$ cat config.mk
export PLATFORM = ihp-sg13g2
export DESIGN_NAME = usb_boot_supervisor
export DESIGN_NICKNAME = d
export VERILOG_FILES = /design/src/rtl/usb_boot_supervisor_pkg.sv /design/src/rtl/usb_sof_monitor.sv /design/src/rtl/usb_boot_supervisor.sv
export SDC_FILE = /design/constraint.sdc
export NUM_CORES = 1
export LEC_CHECK = 0
export BUFFER_PORTS_ARGS = -buffer_cell sg13g2_buf_2
export CORE_ASPECT_RATIO = 0.6
export CORE_MARGIN = 22
export CORE_UTILIZATION = 60
export DETAILED_ROUTE_END_ITERATION = 16
export GPL_TIMING_DRIVEN = 0
export PLACE_DENSITY = 0.8
export SYNTH_ARGS = -nofsm -noshare
export SYNTH_HDL_FRONTEND = slang
export SYNTH_SLANG_ARGS = --single-unit
$ cat constraint.sdc
create_clock -name clk -period 3.23 [get_ports clk]
set_input_delay 0.323 -clock clk [delete_from_list [all_inputs] [get_ports clk]]
set_output_delay 0.323 -clock clk [all_outputs]
set_load 0.005 [all_outputs]
$ cat src/rtl/usb_boot_supervisor_pkg.sv
// Shared types and 48 MHz-derived defaults for the USB boot supervisor.
package usb_boot_supervisor_pkg;

  typedef enum logic [2:0] {
    StPorHold  = 3'd0,
    StAttached = 3'd1,
    StDetach   = 3'd2,
    StBoot     = 3'd3
  } sup_state_e;

  localparam int unsigned ClkHz                = 48_000_000;
  localparam int unsigned DefPorCycles         = 4096;
  localparam int unsigned DefHostTimeoutCycles = 960_000_000;
  localparam int unsigned DefDetachCycles      = ClkHz / 100;
  localparam int unsigned DefSofConfirm        = 4;
  localparam logic [1:0]  DefWarmbootImage     = 2'b01;
  localparam int unsigned FrameIdxW            = 11;

endpackage

$ cat src/rtl/usb_sof_monitor.sv
// Host presence tracking: SOF frame-sequence check, confirmation count and idle timeout.
module usb_sof_monitor
  import usb_boot_supervisor_pkg::*;
#(
  parameter int unsigned HOST_TIMEOUT_CYCLES = DefHostTimeoutCycles,
  parameter int unsigned SOF_CONFIRM         = DefSofConfirm
) (
  input  logic                 clk_i,
  input  logic                 reset_ni,
  input  logic                 active_i,
  input  logic                 clear_i,
  input  logic                 sof_valid_i,
  input  logic [FrameIdxW-1:0] frame_index_i,
  output logic                 host_present_o,
  output logic                 host_timeout_o
);

  localparam int unsigned   CntW   = $clog2(SOF_CONFIRM + 1);
  localparam logic [CntW-1:0] CntMax = CntW'(SOF_CONFIRM);

  logic [31:0]          idle_q, idle_d;
  logic [CntW-1:0]      sof_cnt_q, sof_cnt_d;
  logic [FrameIdxW-1:0] last_q, last_d;
  logic                 seen_q, seen_d;
  logic                 present_q, present_d;
  logic                 in_seq;

  // The first SOF after (re)activation has no predecessor and always restarts the run.
  assign in_seq = seen_q && (frame_index_i == last_q + FrameIdxW'(1));

  always_comb begin
    idle_d    = idle_q;
    sof_cnt_d = sof_cnt_q;
    last_d    = last_q;
    seen_d    = seen_q;
    present_d = present_q;
    if (!active_i || clear_i) begin
      idle_d    = '0;
      sof_cnt_d = '0;
      last_d    = '0;
      seen_d    = 1'b0;
      present_d = 1'b0;
    end else if (sof_valid_i) begin
      idle_d    = '0;
      last_d    = frame_index_i;
      seen_d    = 1'b1;
      if (!in_seq) begin
        sof_cnt_d = CntW'(1);
      end else if (sof_cnt_q != CntMax) begin
        sof_cnt_d = sof_cnt_q + CntW'(1);
      end
      present_d = (sof_cnt_d == CntMax);
    end else if (idle_q != '1) begin
      idle_d = idle_q + 32'd1;
    end
  end

  always_ff @(posedge clk_i) begin
    if (!reset_ni) begin
      idle_q    <= '0;
      sof_cnt_q <= '0;
      last_q    <= '0;
      seen_q    <= 1'b0;
      present_q <= 1'b0;
    end else begin
      idle_q    <= idle_d;
      sof_cnt_q <= sof_cnt_d;
      last_q    <= last_d;
      seen_q    <= seen_d;
      present_q <= present_d;
    end
  end

  assign host_present_o = present_q;
  assign host_timeout_o = (idle_q > HOST_TIMEOUT_CYCLES);

endmodule

$ cat src/rtl/usb_boot_supervisor.sv
// Sequences USB engine reset, D+ pull-up and the warm-boot request from PLL lock, SOFs and
// the SPI bridge boot request.
module usb_boot_supervisor
  import usb_boot_supervisor_pkg::*;
#(
  parameter int unsigned POR_CYCLES          = DefPorCycles,
  parameter int unsigned HOST_TIMEOUT_CYCLES = DefHostTimeoutCycles,
  parameter int unsigned DETACH_CYCLES       = DefDetachCycles,
  parameter int unsigned SOF_CONFIRM         = DefSofConfirm,
  parameter logic [1:0]  WARMBOOT_IMAGE      = DefWarmbootImage
) (
  input  logic                 clk,
  input  logic                 reset_n,
  input  logic                 pll_lock,
  input  logic                 sof_valid,
  input  logic [FrameIdxW-1:0] frame_index,
  input  logic                 boot_req,
  output logic                 usb_reset,
  output logic                 usb_pu,
  output logic                 host_present,
  output logic                 warmboot_boot,
  output logic [1:0]           warmboot_sel,
  output logic [2:0]           state
);

  localparam int unsigned    PorW    = $clog2(POR_CYCLES + 1);
  localparam logic [PorW-1:0] PorLast = PorW'(POR_CYCLES - 1);

  sup_state_e      state_q;
  logic            lock_meta_q, lock_s_q;
  logic            boot_req_q;
  logic [PorW-1:0] por_cnt_q;
  logic [31:0]     det_cnt_q;
  logic            usb_reset_q, usb_pu_q, warmboot_q;
  logic            in_attached, boot_rise, host_timeout, leave_attached;

  assign in_attached = (state_q == StAttached);
  // boot_req_q is held low outside ATTACHED so a level already high on entry reads as an edge.
  assign boot_rise      = boot_req & ~boot_req_q;
  assign leave_attached = in_attached & (~lock_s_q | boot_rise | host_timeout);

  usb_sof_monitor #(
    .HOST_TIMEOUT_CYCLES(HOST_TIMEOUT_CYCLES),
    .SOF_CONFIRM        (SOF_CONFIRM)
  ) u_sof_monitor (
    .clk_i         (clk),
    .reset_ni      (reset_n),
    .active_i      (in_attached),
    .clear_i       (leave_attached),
    .sof_valid_i   (sof_valid),
    .frame_index_i (frame_index),
    .host_present_o(host_present),
    .host_timeout_o(host_timeout)
  );

  always_ff @(posedge clk) begin
    if (!reset_n) begin
      lock_meta_q <= 1'b0;
      lock_s_q    <= 1'b0;
      boot_req_q  <= 1'b0;
      state_q     <= StPorHold;
      por_cnt_q   <= '0;
      det_cnt_q   <= '0;
      usb_reset_q <= 1'b1;
      usb_pu_q    <= 1'b0;
      warmboot_q  <= 1'b0;
    end else begin
      lock_meta_q <= pll_lock;
      lock_s_q    <= lock_meta_q;
      boot_req_q  <= in_attached & boot_req;
      case (state_q)
        StPorHold: begin
          if (!lock_s_q) begin
            por_cnt_q <= '0;
          end else if (por_cnt_q == PorLast) begin
            por_cnt_q   <= '0;
            state_q     <= StAttached;
            usb_reset_q <= 1'b0;
            usb_pu_q    <= 1'b1;
          end else begin
            por_cnt_q <= por_cnt_q + PorW'(1);
          end
        end
        StAttached: begin
          if (!lock_s_q) begin
            state_q     <= StPorHold;
            usb_reset_q <= 1'b1;
            usb_pu_q    <= 1'b0;
          end else if (boot_rise || host_timeout) begin
            state_q     <= StDetach;
            det_cnt_q   <= '0;
            usb_reset_q <= 1'b1;
            usb_pu_q    <= 1'b0;
          end
        end
        StDetach: begin
          if (!lock_s_q) begin
            state_q   <= StPorHold;
            det_cnt_q <= '0;
          end else if (det_cnt_q == DETACH_CYCLES - 1) begin
            state_q    <= StBoot;
            det_cnt_q  <= '0;
            warmboot_q <= 1'b1;
          end else begin
            det_cnt_q <= det_cnt_q + 32'd1;
          end
        end
        StBoot: begin
          // Terminal: lock loss is deliberately ignored once the boot has been requested.
          warmboot_q <= 1'b1;
        end
        default: begin
          state_q     <= StPorHold;
          usb_reset_q <= 1'b1;
          usb_pu_q    <= 1'b0;
        end
      endcase
    end
  end

  assign usb_reset     = usb_reset_q;
  assign usb_pu        = usb_pu_q;
  assign warmboot_boot = warmboot_q;
  assign warmboot_sel  = WARMBOOT_IMAGE;
  assign state         = state_q;

endmodule

# ---- After elaboration in Yosys (flattened, before gate mapping)
# Index checks and enable logic that the tools add are counted.
dict set report totals {
  regBits 102
  out_inout_bits 9
  wordCells 92
}
dict set report classes {
  n_addsub 5
  magnitude_cmp 1
  eq_ne 17
  muxes 31
  bitwise_logic 10
  reduce_logical 14
}
# cell count
set op_table {}
lappend op_table {{$mux 32} 4}
lappend op_table {{$add 32x1->32 const B} 2}
lappend op_table {{$pmux 32 s2} 1}
lappend op_table {{$eq 32x19->1 const B} 1}
lappend op_table {{$gt 32x30->1 const B} 1}
lappend op_table {{$ne 32x32->1 const B} 1}
lappend op_table {{$mux 3} 10}
lappend op_table {{$mux 13} 2}
lappend op_table {{$add 13x1->13 const B} 1}
lappend op_table {{$eq 13x12->1 const B} 1}
lappend op_table {{$pmux 3 s4} 1}
lappend op_table {{$add 11x1->11 const B} 1}
lappend op_table {{$eq 11x11->1} 1}
lappend op_table {{$mux 1} 10}
lappend op_table {{$ne 2x2->1 const B} 5}
lappend op_table {{$eq 3x2->1 const B} 2}
lappend op_table {{$ne 3x3->1 const B} 2}
lappend op_table {{$pmux 1 s3} 2}
lappend op_table {{$reduce_and 3->1} 2}
lappend op_table {{$not 1->1} 5}
lappend op_table {{$reduce_and 5->1} 1}
lappend op_table {{$reduce_and 4->1} 1}
lappend op_table {{$reduce_bool 2->1} 2}
lappend op_table {{$reduce_or 2->1} 2}
lappend op_table {{13 further kinds} 17}

# ---- Logic depth before layout (Yosys ltp)
# Gate-level depths: netlist of the first run.
dict set report logic_depth {
  depth_word 8
  ltp_mapped 11
}

# ---- By module
# A second synthesis of the first run with hierarchy kept.
dict set report unflattened {
  hier_cells 707
  area_unflattened_um2 10731.9
}
# module n_inst cells_each area_per_inst_um2 seq_area_each_um2
set modules_own_cells {}
lappend modules_own_cells {usb_boot_supervisor 1 384 5702.4 2596.4}
lappend modules_own_cells {usb_sof_monitor 1 323 5029.5 2351.5}

# ---- Worst setup path before layout of the first run
# OpenSTA, ideal clock, no wires.
dict set report synth_path {
  path_kind {register to register}
  from {register u_sof_monitor.idle_q[17]}
  to {register u_sof_monitor.idle_q[16]}
  arrival_ns 1.272
  required_time_ns 3.092
  setup_slack_ns 1.820
  stages_incl_launch_ff 11
  synth_period_minus_slack_ns 1.410
  path_cell_list {dfrbpq_1 buf_4 or4_1 a221oi_1 o21ai_1 buf_4 or4_1 buf_4 nand2b_2 buf_4 a221oi_1}
}
dict set report synth_via {
  elab_chain_len 5
  word_cells_on_any_way 6
  cone_classes {1 x order compare; 1 x eq/ne; 2 x bitwise; 2 x reduce/logical}
}
# item line
set synth_lines {}
lappend synth_lines {{from (decl)} usb_sof_monitor.sv:21} ;# logic [31:0] idle_q, idle_d;
lappend synth_lines {{from (signal assigned)} usb_sof_monitor.sv:66} ;# idle_q <= idle_d;
lappend synth_lines {{$gt 32x30->1} usb_sof_monitor.sv:75} ;# assign host_timeout_o = (idle_q > HOST_TIMEOUT_CYCLES);
lappend synth_lines {{$or 1x1->1} usb_boot_supervisor.sv:40} ;# assign leave_attached = in_attached & (~lock_s_q | boot_rise | host_timeout);
lappend synth_lines {{$and 1x1->1} usb_boot_supervisor.sv:40}
lappend synth_lines {{$logic_or 1x1->1} usb_sof_monitor.sv:37} ;# if (!active_i || clear_i) begin
lappend synth_lines {{$reduce_or 3->1 (no line)} n/a}
# Several ways; a longest one is shown, not always the timed one.
# A chain may end at the register's enable or synchronous reset.

# ---- Worst setup path after layout of the first run
dict set report layout_path {
  from {register u_sof_monitor.idle_q[17]}
  to {register det_cnt_q[7]}
}
dict set report layout_via {
  elab_chain_len 4
}
# item line
set layout_lines {}
lappend layout_lines {{$gt 32x30->1} usb_sof_monitor.sv:75}
lappend layout_lines {{$logic_or 1x1->1} usb_boot_supervisor.sv:89} ;# end else if (boot_rise || host_timeout) begin
lappend layout_lines {{$ne 2x1->1 (no line)} n/a}
lappend layout_lines {{$reduce_and 3->1 (no line)} n/a}
lappend layout_lines {{to (signal assigned)} usb_boot_supervisor.sv:105} ;# det_cnt_q <= det_cnt_q + 32'd1;
lappend layout_lines {{to (decl)} usb_boot_supervisor.sv:33} ;# logic [31:0] det_cnt_q;
# No other way between the ends.

==> results.yml, run 1 <==
placement:
  dp_cells: 860
  gp_congestion: 0.503
  hpwl_um: 15700
  io_buffers: 19
timing:
  fin_tns_setup_ns: 0
  fin_crit_sh_pct: 63.6
  min_period_ns: 2.05
  maxSlewHeadroom_pct: 85.9
  hold_viol: 0
  rsz0062_at_grt: "false"
  drv_fanout: 1
  slew_viol_final: 0
  setup_viol: 0
  fmax_ghz: 0.487
  worstMarginPinSlew_ns: 0.353
  skew_ns: 0.00734
critical_path:
  cp_slowest_cell: "or4_1"
  critPathKind: "flop to flop"
  reg2reg_slack_ns: 1.18
  crit_chain: "buf_4, or4_1, a221oi_1, o21ai_1, buf_4, o21ai_1, buf_2, buf_8, buf_1, buf_8, buf_1, nand2_2, a21oi_1"
  rr_endpoint: "det_cnt_q[7]"
  critPathLaunchType: "flop"
  worstSetupEndpointType: "flop"
  r2r_start: "u_sof_monitor.idle_q[17]"
  crit_required_ns: 3.40
  slowest_delay_ns: 0.22
  critPathMaxFanout: 8
  rr_worst_depth: 13
  crit_arrival_ns: 2.22
cts:
  cts_tree: "built"
  cts_root_buffer: "buf_8"
  cts_sinks: 101
  cts.path.max_buffers: 2
  cts_hold_buf: 0
  cts_inserted_buffers: 17
  cts.repair.resized: 0
  path_clk_slew_ns: 0.03
  post-cts-setup-buffers: 0
  clk_latency_ns: 0.30
  htreeDepth: 4
power_and_ir_drop:
  ir_worst_vdd_mv: 7.17
  internal-power_mw: 2.47
  leakage_nw: 371
  seqPwrFrac_pct: 58.7
  p_per_area_nw_per_um2: 223
  clockPowerShare_pct: 39.1
  switchingPower_uw: 420
  pwr-share-comb_pct: 2.2
  total_power_mw: 2.89
  p_sw_share_pct: 14.6
global_routing:
  gr-usage-all-layers_pct: 8.64
  grt_overflow_total: 0
  grt_pass1_wl_um: 33100
  antenna_found_initial: 0
  grt_max_degree: 17
  grt_pass1_vias: 5472
floorplan:
  core_area_sq_um: 17800
  tap-cell-count: 0
  rows: 27
  pin_count: 25
  start_util_pct: 61.8
  fp.dieH_um: 149
  dieArea_sq_um: 32600
  die_w_um: 219
min_path:
  worstHoldStart: "pll_lock"
  hold-path-endpoint: "lock_meta_q"
  hold_path_class: "input port to flop"
  hold_path_depth: 2
logic_synthesis:
  synthCells: 709
  synth_common_cells: "dfrbpq_1 (101), nor2_1 (75), a21oi_1 (56)"
  synth-seq-cells: 101
  ys_seq_area_share_pct: 44.9
  syn_area_sq_um: 11000
  synth.most_common_cell: "dfrbpq_1"
  synth.top_cell.area_share_pct: 44.9
  avgSynthCellArea_sq_um: 15.6
  synth_top_cell_by_area: "dfrbpq_1"
  ys_types: 36
  synth_area_leaders: "dfrbpq_1 (45%), nor2_1 (4.9%), and3_1 (4.7%)"
  ys_dominant_reg_cell: "dfrbpq_1"
  yosys_warnings: 1
finish:
  drive_gt1_share_pct: 7.88
  stdcell_count: 888
  syn2layout_area_growth_pct: 17.6
  num_antenna_cells: 0
  nets: 895
drt:
  drt_first_pass_iters: 4
  drc: 0
  ant_nets: 0
  drt_iter0_markers: 335
  wl_um: 20300
  vias: 5332
  wire_per_inst_um: 22.8
  vias_per_cell: 6.00
outcome:
  status: "complete, but fails checks"
  violations: "max-fanout violations"
run:
  cap_viol_max_count: 0
==> power groups by stage <==
stage                     sequential, mW  clock (mW)  combinational (mW)
after global placement              1.71           0              0.0571
after detailed placement            1.71           0              0.0610
after global routing                1.69        1.19              0.0741
final                               1.69        1.13              0.0649
after floorplan                     1.71           0              0.0426
after CTS                           1.69        1.15              0.0616
==> layout by cell type (no fill, tap or decap), types with 24 or more instances in the layout <==
master,n
a21oi_1,56
and2_1,32
and3_1,41
buf_1,56
buf_2,30
dfrbpq_1,101
inv_1,52
nand2_1,39
nand3_1,51
nand4_1,29
nor2_1,75
o21ai_1,24
tiehi,102
xor2_1,29
==> how the worst max path moves through the flow <==
| stage | slack, ns | cells after the start | to | startpoint |
|---|---|---|---|---|
| 6_report | 1.18 | 13 | det_cnt_q[7] | u_sof_monitor.idle_q[17] |
| 5_1_grt | 1.05 | 13 | det_cnt_q[7] | u_sof_monitor.idle_q[17] |
| 4_1_cts | 1.20 | 11 | det_cnt_q[3] | u_sof_monitor.idle_q[2] |
| 3_5_place_dp | 1.23 | 11 | det_cnt_q[3] | u_sof_monitor.idle_q[2] |
| 3_3_place_gp | 1.52 | 8 | u_sof_monitor.idle_q[16] | u_sof_monitor.idle_q[2] |
| 2_1_floorplan | 1.82 | 10 | u_sof_monitor.idle_q[16] | u_sof_monitor.idle_q[17] |
==> kinds of logic after synthesis <==
kind of cell           Yosys count  synth area share, %
AND/OR/NAND/NOR                345                 29.6
other                            2                0.132
flip-flops                     101                 44.9
multiplexers                    21                 3.46
AO/OA/AOI/OAI                   98                 8.69
XOR/XNOR                        46                 6.06
buffers and inverters           96                 7.21
==> registers in the layout, summed over array words and instances (netlist names) <==
signal and flops:
state 2, u_sof_monitor.last_q 11, lock_s_q 1, u_sof_monitor.seen_q 1
boot_req_q 1, u_sof_monitor.idle_q 32, warmboot_boot 1, det_cnt_q 32
usb_reset 1, u_sof_monitor.host_present_o 1, usb_pu 1, lock_meta_q 1
por_cnt_q 13, u_sof_monitor.sof_cnt_q 3
==> stage by stage <==
| stage | hold WS, ns | utilization [%] | cell area (sq um) | setup WS (ns) |
|---|---|---|---|---|
| after global routing | 0.165 | 72.7 | 13000 | 1.05 |
| after CTS | 0.166 | 72.7 | 13000 | 1.20 |
| after global placement | 0.257 | 67.0 | 12000 | 1.52 |
| after floorplan | 0.249 | - | 11800 | 1.82 |
| final | 0.181 | 72.7 | 13000 | 1.18 |
| after detailed placement | 0.257 | 68.2 | 12200 | 1.23 |
==> final cells by class <==
cell class	count	area, sq um
tie cells	106	769
inverters	41	223
flip-flops and latches	101	4950
repair buffers	47	376
multi-input cells	510	5270
clock buffers	17	749
plain buffers	55	572
clock inverters	11	59.9
fillers	830	4870
==> critical path: cells and delay by family (launching register included) <==
family	cells	cell delay [ns]
buffers and inverters	7	0.91
AOI/OAI and AO/OA	4	0.49
and+or+nand+nor	2	0.36
DFF	1	0.17
==> metal layers <==
metal	GRT usage, %	up-vias	wire [um]
Metal3	14.5	173	9440
Metal1	-	2752	-
Metal5	0	-	85
Metal4	0.0140	4	813
Metal2	20.7	2403	9920
Power figures use the tool's default switching activity.
==> run 2: changes to the inputs <==
Settings changed: ABC_AREA from default to 1, CORE_UTILIZATION 60 to 55, PLACE_DENSITY 0.8 to 0.78.
Clock period 3.23 ns to 1.78 ns, I/O delays scaled along.
==> results.yml, run 2 <==
outcome:
  status: "complete, but fails checks"
  violations: "max-fanout violations, negative setup slack"
timing:
  fin_crit_sh_pct: 107
  skew_ns: 0.00505
  rsz0062_at_grt: "true"
  drv_fanout: 1
  slew_viol_final: 0
  fmax_ghz: 0.523
  worstMarginPinSlew_ns: 0.325
  setup_viol: 35
  timing.final.ws_setup_ns: -0.131
  maxSlewHeadroom_pct: 87.1
  hold_viol: 0
  min_period_ns: 1.91
finish:
  syn2layout_area_growth_pct: 34.8
  reg_top3: "det_cnt_q x32, u_sof_monitor.idle_q x32, por_cnt_q x13"
  stdcell_count: 859
  nFillCells: 665
  nets: 866
  layout_commonest_cell: "inv_1"
  final_cell_mix: "inv_1 (106), tiehi (102), dfrbpq_1 (88), nor2_1 (59), buf_1 (55)"
  drive_gt1_share_pct: 22.7
  num_antenna_cells: 0
drt:
  ant_nets: 0
  wl_um: 18800
  vias: 4806
  vias_per_cell: 5.59
  drt_iter0_markers: 297
  wire_per_inst_um: 21.9
  drt_first_pass_iters: 4
  drc: 0
power_and_ir_drop:
  p_per_area_nw_per_um2: 408
  total_power_mw: 5.20
  leakage_nw: 336
  ir_worst_vdd_mv: 8.40
floorplan:
  tap-cell-count: 0
  pin_count: 25
  die_w_um: 213
  core_area_sq_um: 16600
  rows: 26
  start_util_pct: 56.9
  dieArea_sq_um: 31000
  fp.dieH_um: 146
logic_synthesis:
  synthCells: 638
  synth_common_cells: "inv_1 (106), dfrbpq_1 (101), nand2_1 (86)"
  synth_area_leaders: "dfrbpq_1 (52%), nand2_1 (6.6%), inv_1 (6.1%)"
  ys_seq_area_share_pct: 52.4
  synth-seq-cells: 101
  synth.top_cell.area_share_pct: 52.4
  syn_area_sq_um: 9450
  synth_top_cell_by_area: "dfrbpq_1"
  synth.most_common_cell: "inv_1"
  yosys_warnings: 1
  ys_types: 33
  avgSynthCellArea_sq_um: 14.8
  ys_dominant_reg_cell: "dfrbpq_1"
critical_path:
  critPathLaunchType: "flop"
  slowest_delay_ns: 0.19
  crit_chain: "inv_2, nand4_1, nor2_1, nand3_1, a21oi_2, o21ai_1, nand2_1, nand3_1, nor2_2, inv_2, nor2_2, buf_8, buf_16, buf_16, buf_16, nand2_1, nor2_1"
  crit_arrival_ns: 2.08
  crit_required_ns: 1.95
  cp_slowest_cell: "dfrbpq_2"
  worstSetupEndpointType: "flop"
  cpMostUsedCell: "buf_16"
  crit_family: "simple AND/OR/NAND/NOR gates"
  cp_num_buf_inv: 6
  critPathKind: "flop to flop"
  critPathMaxFanout: 8
global_routing:
  grt_pass1_wl_um: 27600
  grt_pass1_vias: 4710
  gr-usage-all-layers_pct: 7.51
  grt_overflow_total: 0
  antenna_found_initial: 0
  grt_max_degree: 17
cts:
  htreeDepth: 4
  cts.path.max_buffers: 2
  cts_inserted_buffers: 17
  cts_tree: "built"
  path_clk_slew_ns: 0.03
  clk_latency_ns: 0.30
  cts_sinks: 101
  cts_root_buffer: "buf_8"
  cts_hold_buf: 0
placement:
  gp_congestion: 0.474
  io_buffers: 20
  dp_cells: 774
  hpwl_um: 12500
min_path:
  hold_path_class: "input port to flop"
run:
  cap_viol_max_count: 0
-- run 2: cell count changes after synthesis, moves of 17 or more --
cell / before / now
a21oi_1: 56 / 39
inv_1: 41 / 106
buf_1: 28 / 9
nand2_1: 39 / 86
nor3_1: 15 / 57
and3_1: 41 / 3
and2_1: 32 / 4
mux2_1: 21 / 0
nand3_1: 51 / 23
xor2_1: 29 / 3
-- run 2: tightest hold or removal path: cells and delay by family --
| family | cells | cell delay [ns] |
|---|---|---|
| buffers and inverters | 2 | 0.09 |
| AND/OR/NAND/NOR | 1 | 0.04 |
-- run 2: kinds of logic after synthesis --
| logic type | count (synthesis) | synth area share [%] |
|---|---|---|
| buf+inv | 122 | 7.58 |
| xor+xnor | 16 | 2.46 |
| flops | 101 | 52.4 |
| compound gates | 82 | 8.39 |
| other cells | 2 | 0.154 |
| simple gates | 315 | 29.1 |
-- run 2: layer usage --
layer	vias to the layer above	wire, um	global-route usage, %
Metal2	2145	9900	17.6
Metal4	3	792	0.0713
Metal3	159	8060	12.8
Metal1	2499	-	-
Metal5	-	42	0
-- run 2: worst paths after layout --
path | depth (start not counted) | slack, ns | end | from
worst max register to register | 17 | -0.13 | u_sof_monitor.idle_q[22] | u_sof_monitor.idle_q[9]
worst max-delay path | 17 | -0.13 | u_sof_monitor.idle_q[22] | u_sof_monitor.idle_q[9]
worst min register to register | 2 | 0.26 | lock_s_q | lock_meta_q
worst min-delay path | 3 | 0.03 | lock_meta_q | pll_lock
-- run 2: report_power, final --
| group | internal, mW | total (mW) | switching [mW] |
|---|---|---|---|
| clock | 1.36 | 2.04 | 0.675 |
| sequential | 3.07 | 3.07 | 0.00152 |
| combinational | 0.0284 | 0.0888 | 0.0603 |
-- run 2: final cells by class --
type,count,area (sq um),share of cell area (%)
clock inverters,11,59.9,0.470
inverters,108,626,4.91
plain buffers,14,261,2.05
repair buffers,89,1140,8.91
multi-input cells,413,4170,32.7
flip-flops and latches,101,4970,39.0
clock buffers,17,749,5.88
tie cells,106,769,6.04
-- run 2: through the flow --
step | setup TNS (ns) | hold slack [ns] | instance area, sq um | setup WS (ns) | utilization (%)
floorplan | 0 | 0.241 | 10200 | 0.228 | -
global placement | -3.77 | 0.244 | 10400 | -0.132 | 62.6
detailed placement | -14.44 | 0.252 | 10500 | -0.456 | 63.1
CTS | -0.0411 | 0.0180 | 11800 | -0.0108 | 71.0
global route | -11.03 | 0.0120 | 12700 | -0.292 | 76.7
finish | -2.49 | 0.0329 | 12700 | -0.131 | 76.7
-- run 2: what timing repair did --
action / 4_1_cts / 5_1_grt
setup buffers: 32 / 32
setup endpoints to repair: 72 / 78
gates resized for setup: 63 / 100
gates cloned: 0 / 0
pin swaps: 22 / 26
==> run 3: changes to the inputs <==
Clock period 1.78 ns to 1.7 ns, I/O delays scaled along.
==> results.yml, run 3 (synthesized netlist as in run 2, its figures left out) <==
outcome:
  status: "complete, but fails checks"
  violations: "max-fanout violations, negative setup slack"
cts:
  cts_root_buffer: "buf_8"
  clk_latency_ns: 0.30
  htreeDepth: 4
  cts.path.max_buffers: 2
  cts_sinks: 101
  cts_tree: "built"
  path_clk_slew_ns: 0.03
  cts_inserted_buffers: 17
  cts_hold_buf: 0
power_and_ir_drop:
  leakage_nw: 322
  p_per_area_nw_per_um2: 418
  ir_worst_vdd_mv: 7.78
  total_power_mw: 5.48
timing:
  worstMarginPinSlew_ns: 0.267
  timing.final.ws_setup_ns: -0.275
  fin_crit_sh_pct: 116
  fmax_ghz: 0.506
  maxSlewHeadroom_pct: 89.4
  skew_ns: 0.00607
  drv_fanout: 1
  hold_viol: 0
  rsz0062_at_grt: "true"
  setup_viol: 56
  min_period_ns: 1.98
  slew_viol_final: 0
critical_path:
  crit_required_ns: 1.87
  critPathKind: "flop to flop"
  critPathMaxFanout: 4
  worstSetupEndpointType: "flop"
  critPathLaunchType: "flop"
  cp-startpoint: "det_cnt_q[0]"
  r2r_start: "det_cnt_q[0]"
  crit_arrival_ns: 2.15
floorplan:
  pin_count: 25
  dieArea_sq_um: 31000
  start_util_pct: 56.9
  fp.dieH_um: 146
  core_area_sq_um: 16600
  tap-cell-count: 0
  die_w_um: 213
  rows: 26
run:
  cap_viol_max_count: 0
finish:
  syn2layout_area_growth_pct: 38.7
  nFillCells: 614
  drive_gt1_share_pct: 24.0
  stdcell_area_sq_um: 13100
  nets: 898
  reg_top3: "det_cnt_q x32, u_sof_monitor.idle_q x32, por_cnt_q x13"
  final_core_util_pct: 79.0
  layout_commonest_cell: "inv_1"
  num_antenna_cells: 0
  stdcell_count: 891
  final_cell_mix: "inv_1 (104), tiehi (102), buf_1 (87), dfrbpq_1 (84), nand2_1 (54)"
min_path:
  hold_path_class: "input port to flop"
  worstHoldStart: "pll_lock"
global_routing:
  grt_pass1_wl_um: 29200
  grt_overflow_total: 0
  gr-usage-all-layers_pct: 8.02
  grt_pass1_vias: 4810
  antenna_found_initial: 0
  grt_max_degree: 17
drt:
  wire_per_inst_um: 24.7
  vias: 5242
  drc: 0
  ant_nets: 0
  drt_iter0_markers: 389
  wl_um: 22000
  vias_per_cell: 5.88
  drt_first_pass_iters: 5
placement:
  dp_cells: 774
  placed_cell_area_sq_um: 10500
  hpwl_um: 12500
  io_buffers: 20
  gp_congestion: 0.474
run 3: cell types whose count changed in the layout (fill, tap and decap cells not counted), sizes merged:
cell	delta
buf	+32
run 3: per-layer routing:
metal	routed length (um)	part of all wire, %	vias to the layer above	track usage, %
Metal1	-	-	2551	-
Metal2	11000	50	2344	19.9
Metal3	8740	40	331	12.9
Metal4	2170	9.8	16	0.0713
Metal5	118	0.54	-	0
run 3: layout make-up:
| class | count | area, sq um | share of cell area, % |
|---|---|---|---|
| clock inverter | 11 | 59.9 | 0.457 |
| timing repair buffer | 122 | 1390 | 10.6 |
| sequential | 101 | 4980 | 38.0 |
| buffer | 13 | 265 | 2.02 |
| tie | 106 | 769 | 5.87 |
| clock buffer | 17 | 749 | 5.72 |
| multi-input combinational | 413 | 4250 | 32.4 |
| inverter | 108 | 653 | 4.98 |
run 3: worst paths after layout:
| path | end | slack, ns | cells past startpoint |
|---|---|---|---|
| setup / recovery | det_cnt_q[29] | -0.28 | 13 |
| hold / removal | lock_meta_q | 0.02 | 3 |
| setup reg to reg | det_cnt_q[29] | -0.28 | 13 |
| hold reg to reg | lock_s_q | 0.26 | 2 |
run 3: metrics by stage:
stage | setup TNS, ns | worst slack, ns | hold WS, ns
3_3_place_gp | -7.35 | -0.212 | 0.244
2_1_floorplan | 0 | 0.148 | 0.241
3_5_place_dp | -20.00 | -0.536 | 0.252
4_1_cts | -2.00 | -0.0792 | 0.0100
5_1_grt | -14.11 | -0.442 | 0.00767
6_report | -5.33 | -0.275 | 0.0246
run 3: worst max-delay path, stage by stage (launching register included):
cell,delay (ns)
dfrbpq_2,0.20
nand2_2,0.06
nor2b_2,0.11
nand4_1,0.22
nor3_2,0.12
nand4_1,0.16
buf_1,0.11
inv_2,0.03
nand4_1,0.12
nor4_2,0.14
nand3_1,0.19
nor2_2,0.15
nand3_1,0.14
a21oi_2,0.09
run 3: repair_timing:
item,in CTS,in global routing
resized for setup,109,80
hold endpoints to repair,0,0
setup buffers,44,55
pin swaps,30,45
setup endpoints to repair,77,81
run 3: power breakdown:
group / internal, mW / total (mW) / switching (mW)
Sequential: 3.22 / 3.22 / 0.00170
Combinational: 0.0319 / 0.0990 / 0.0671
Clock: 1.43 / 2.16 / 0.733
Total: 4.68 / 5.48 / 0.802
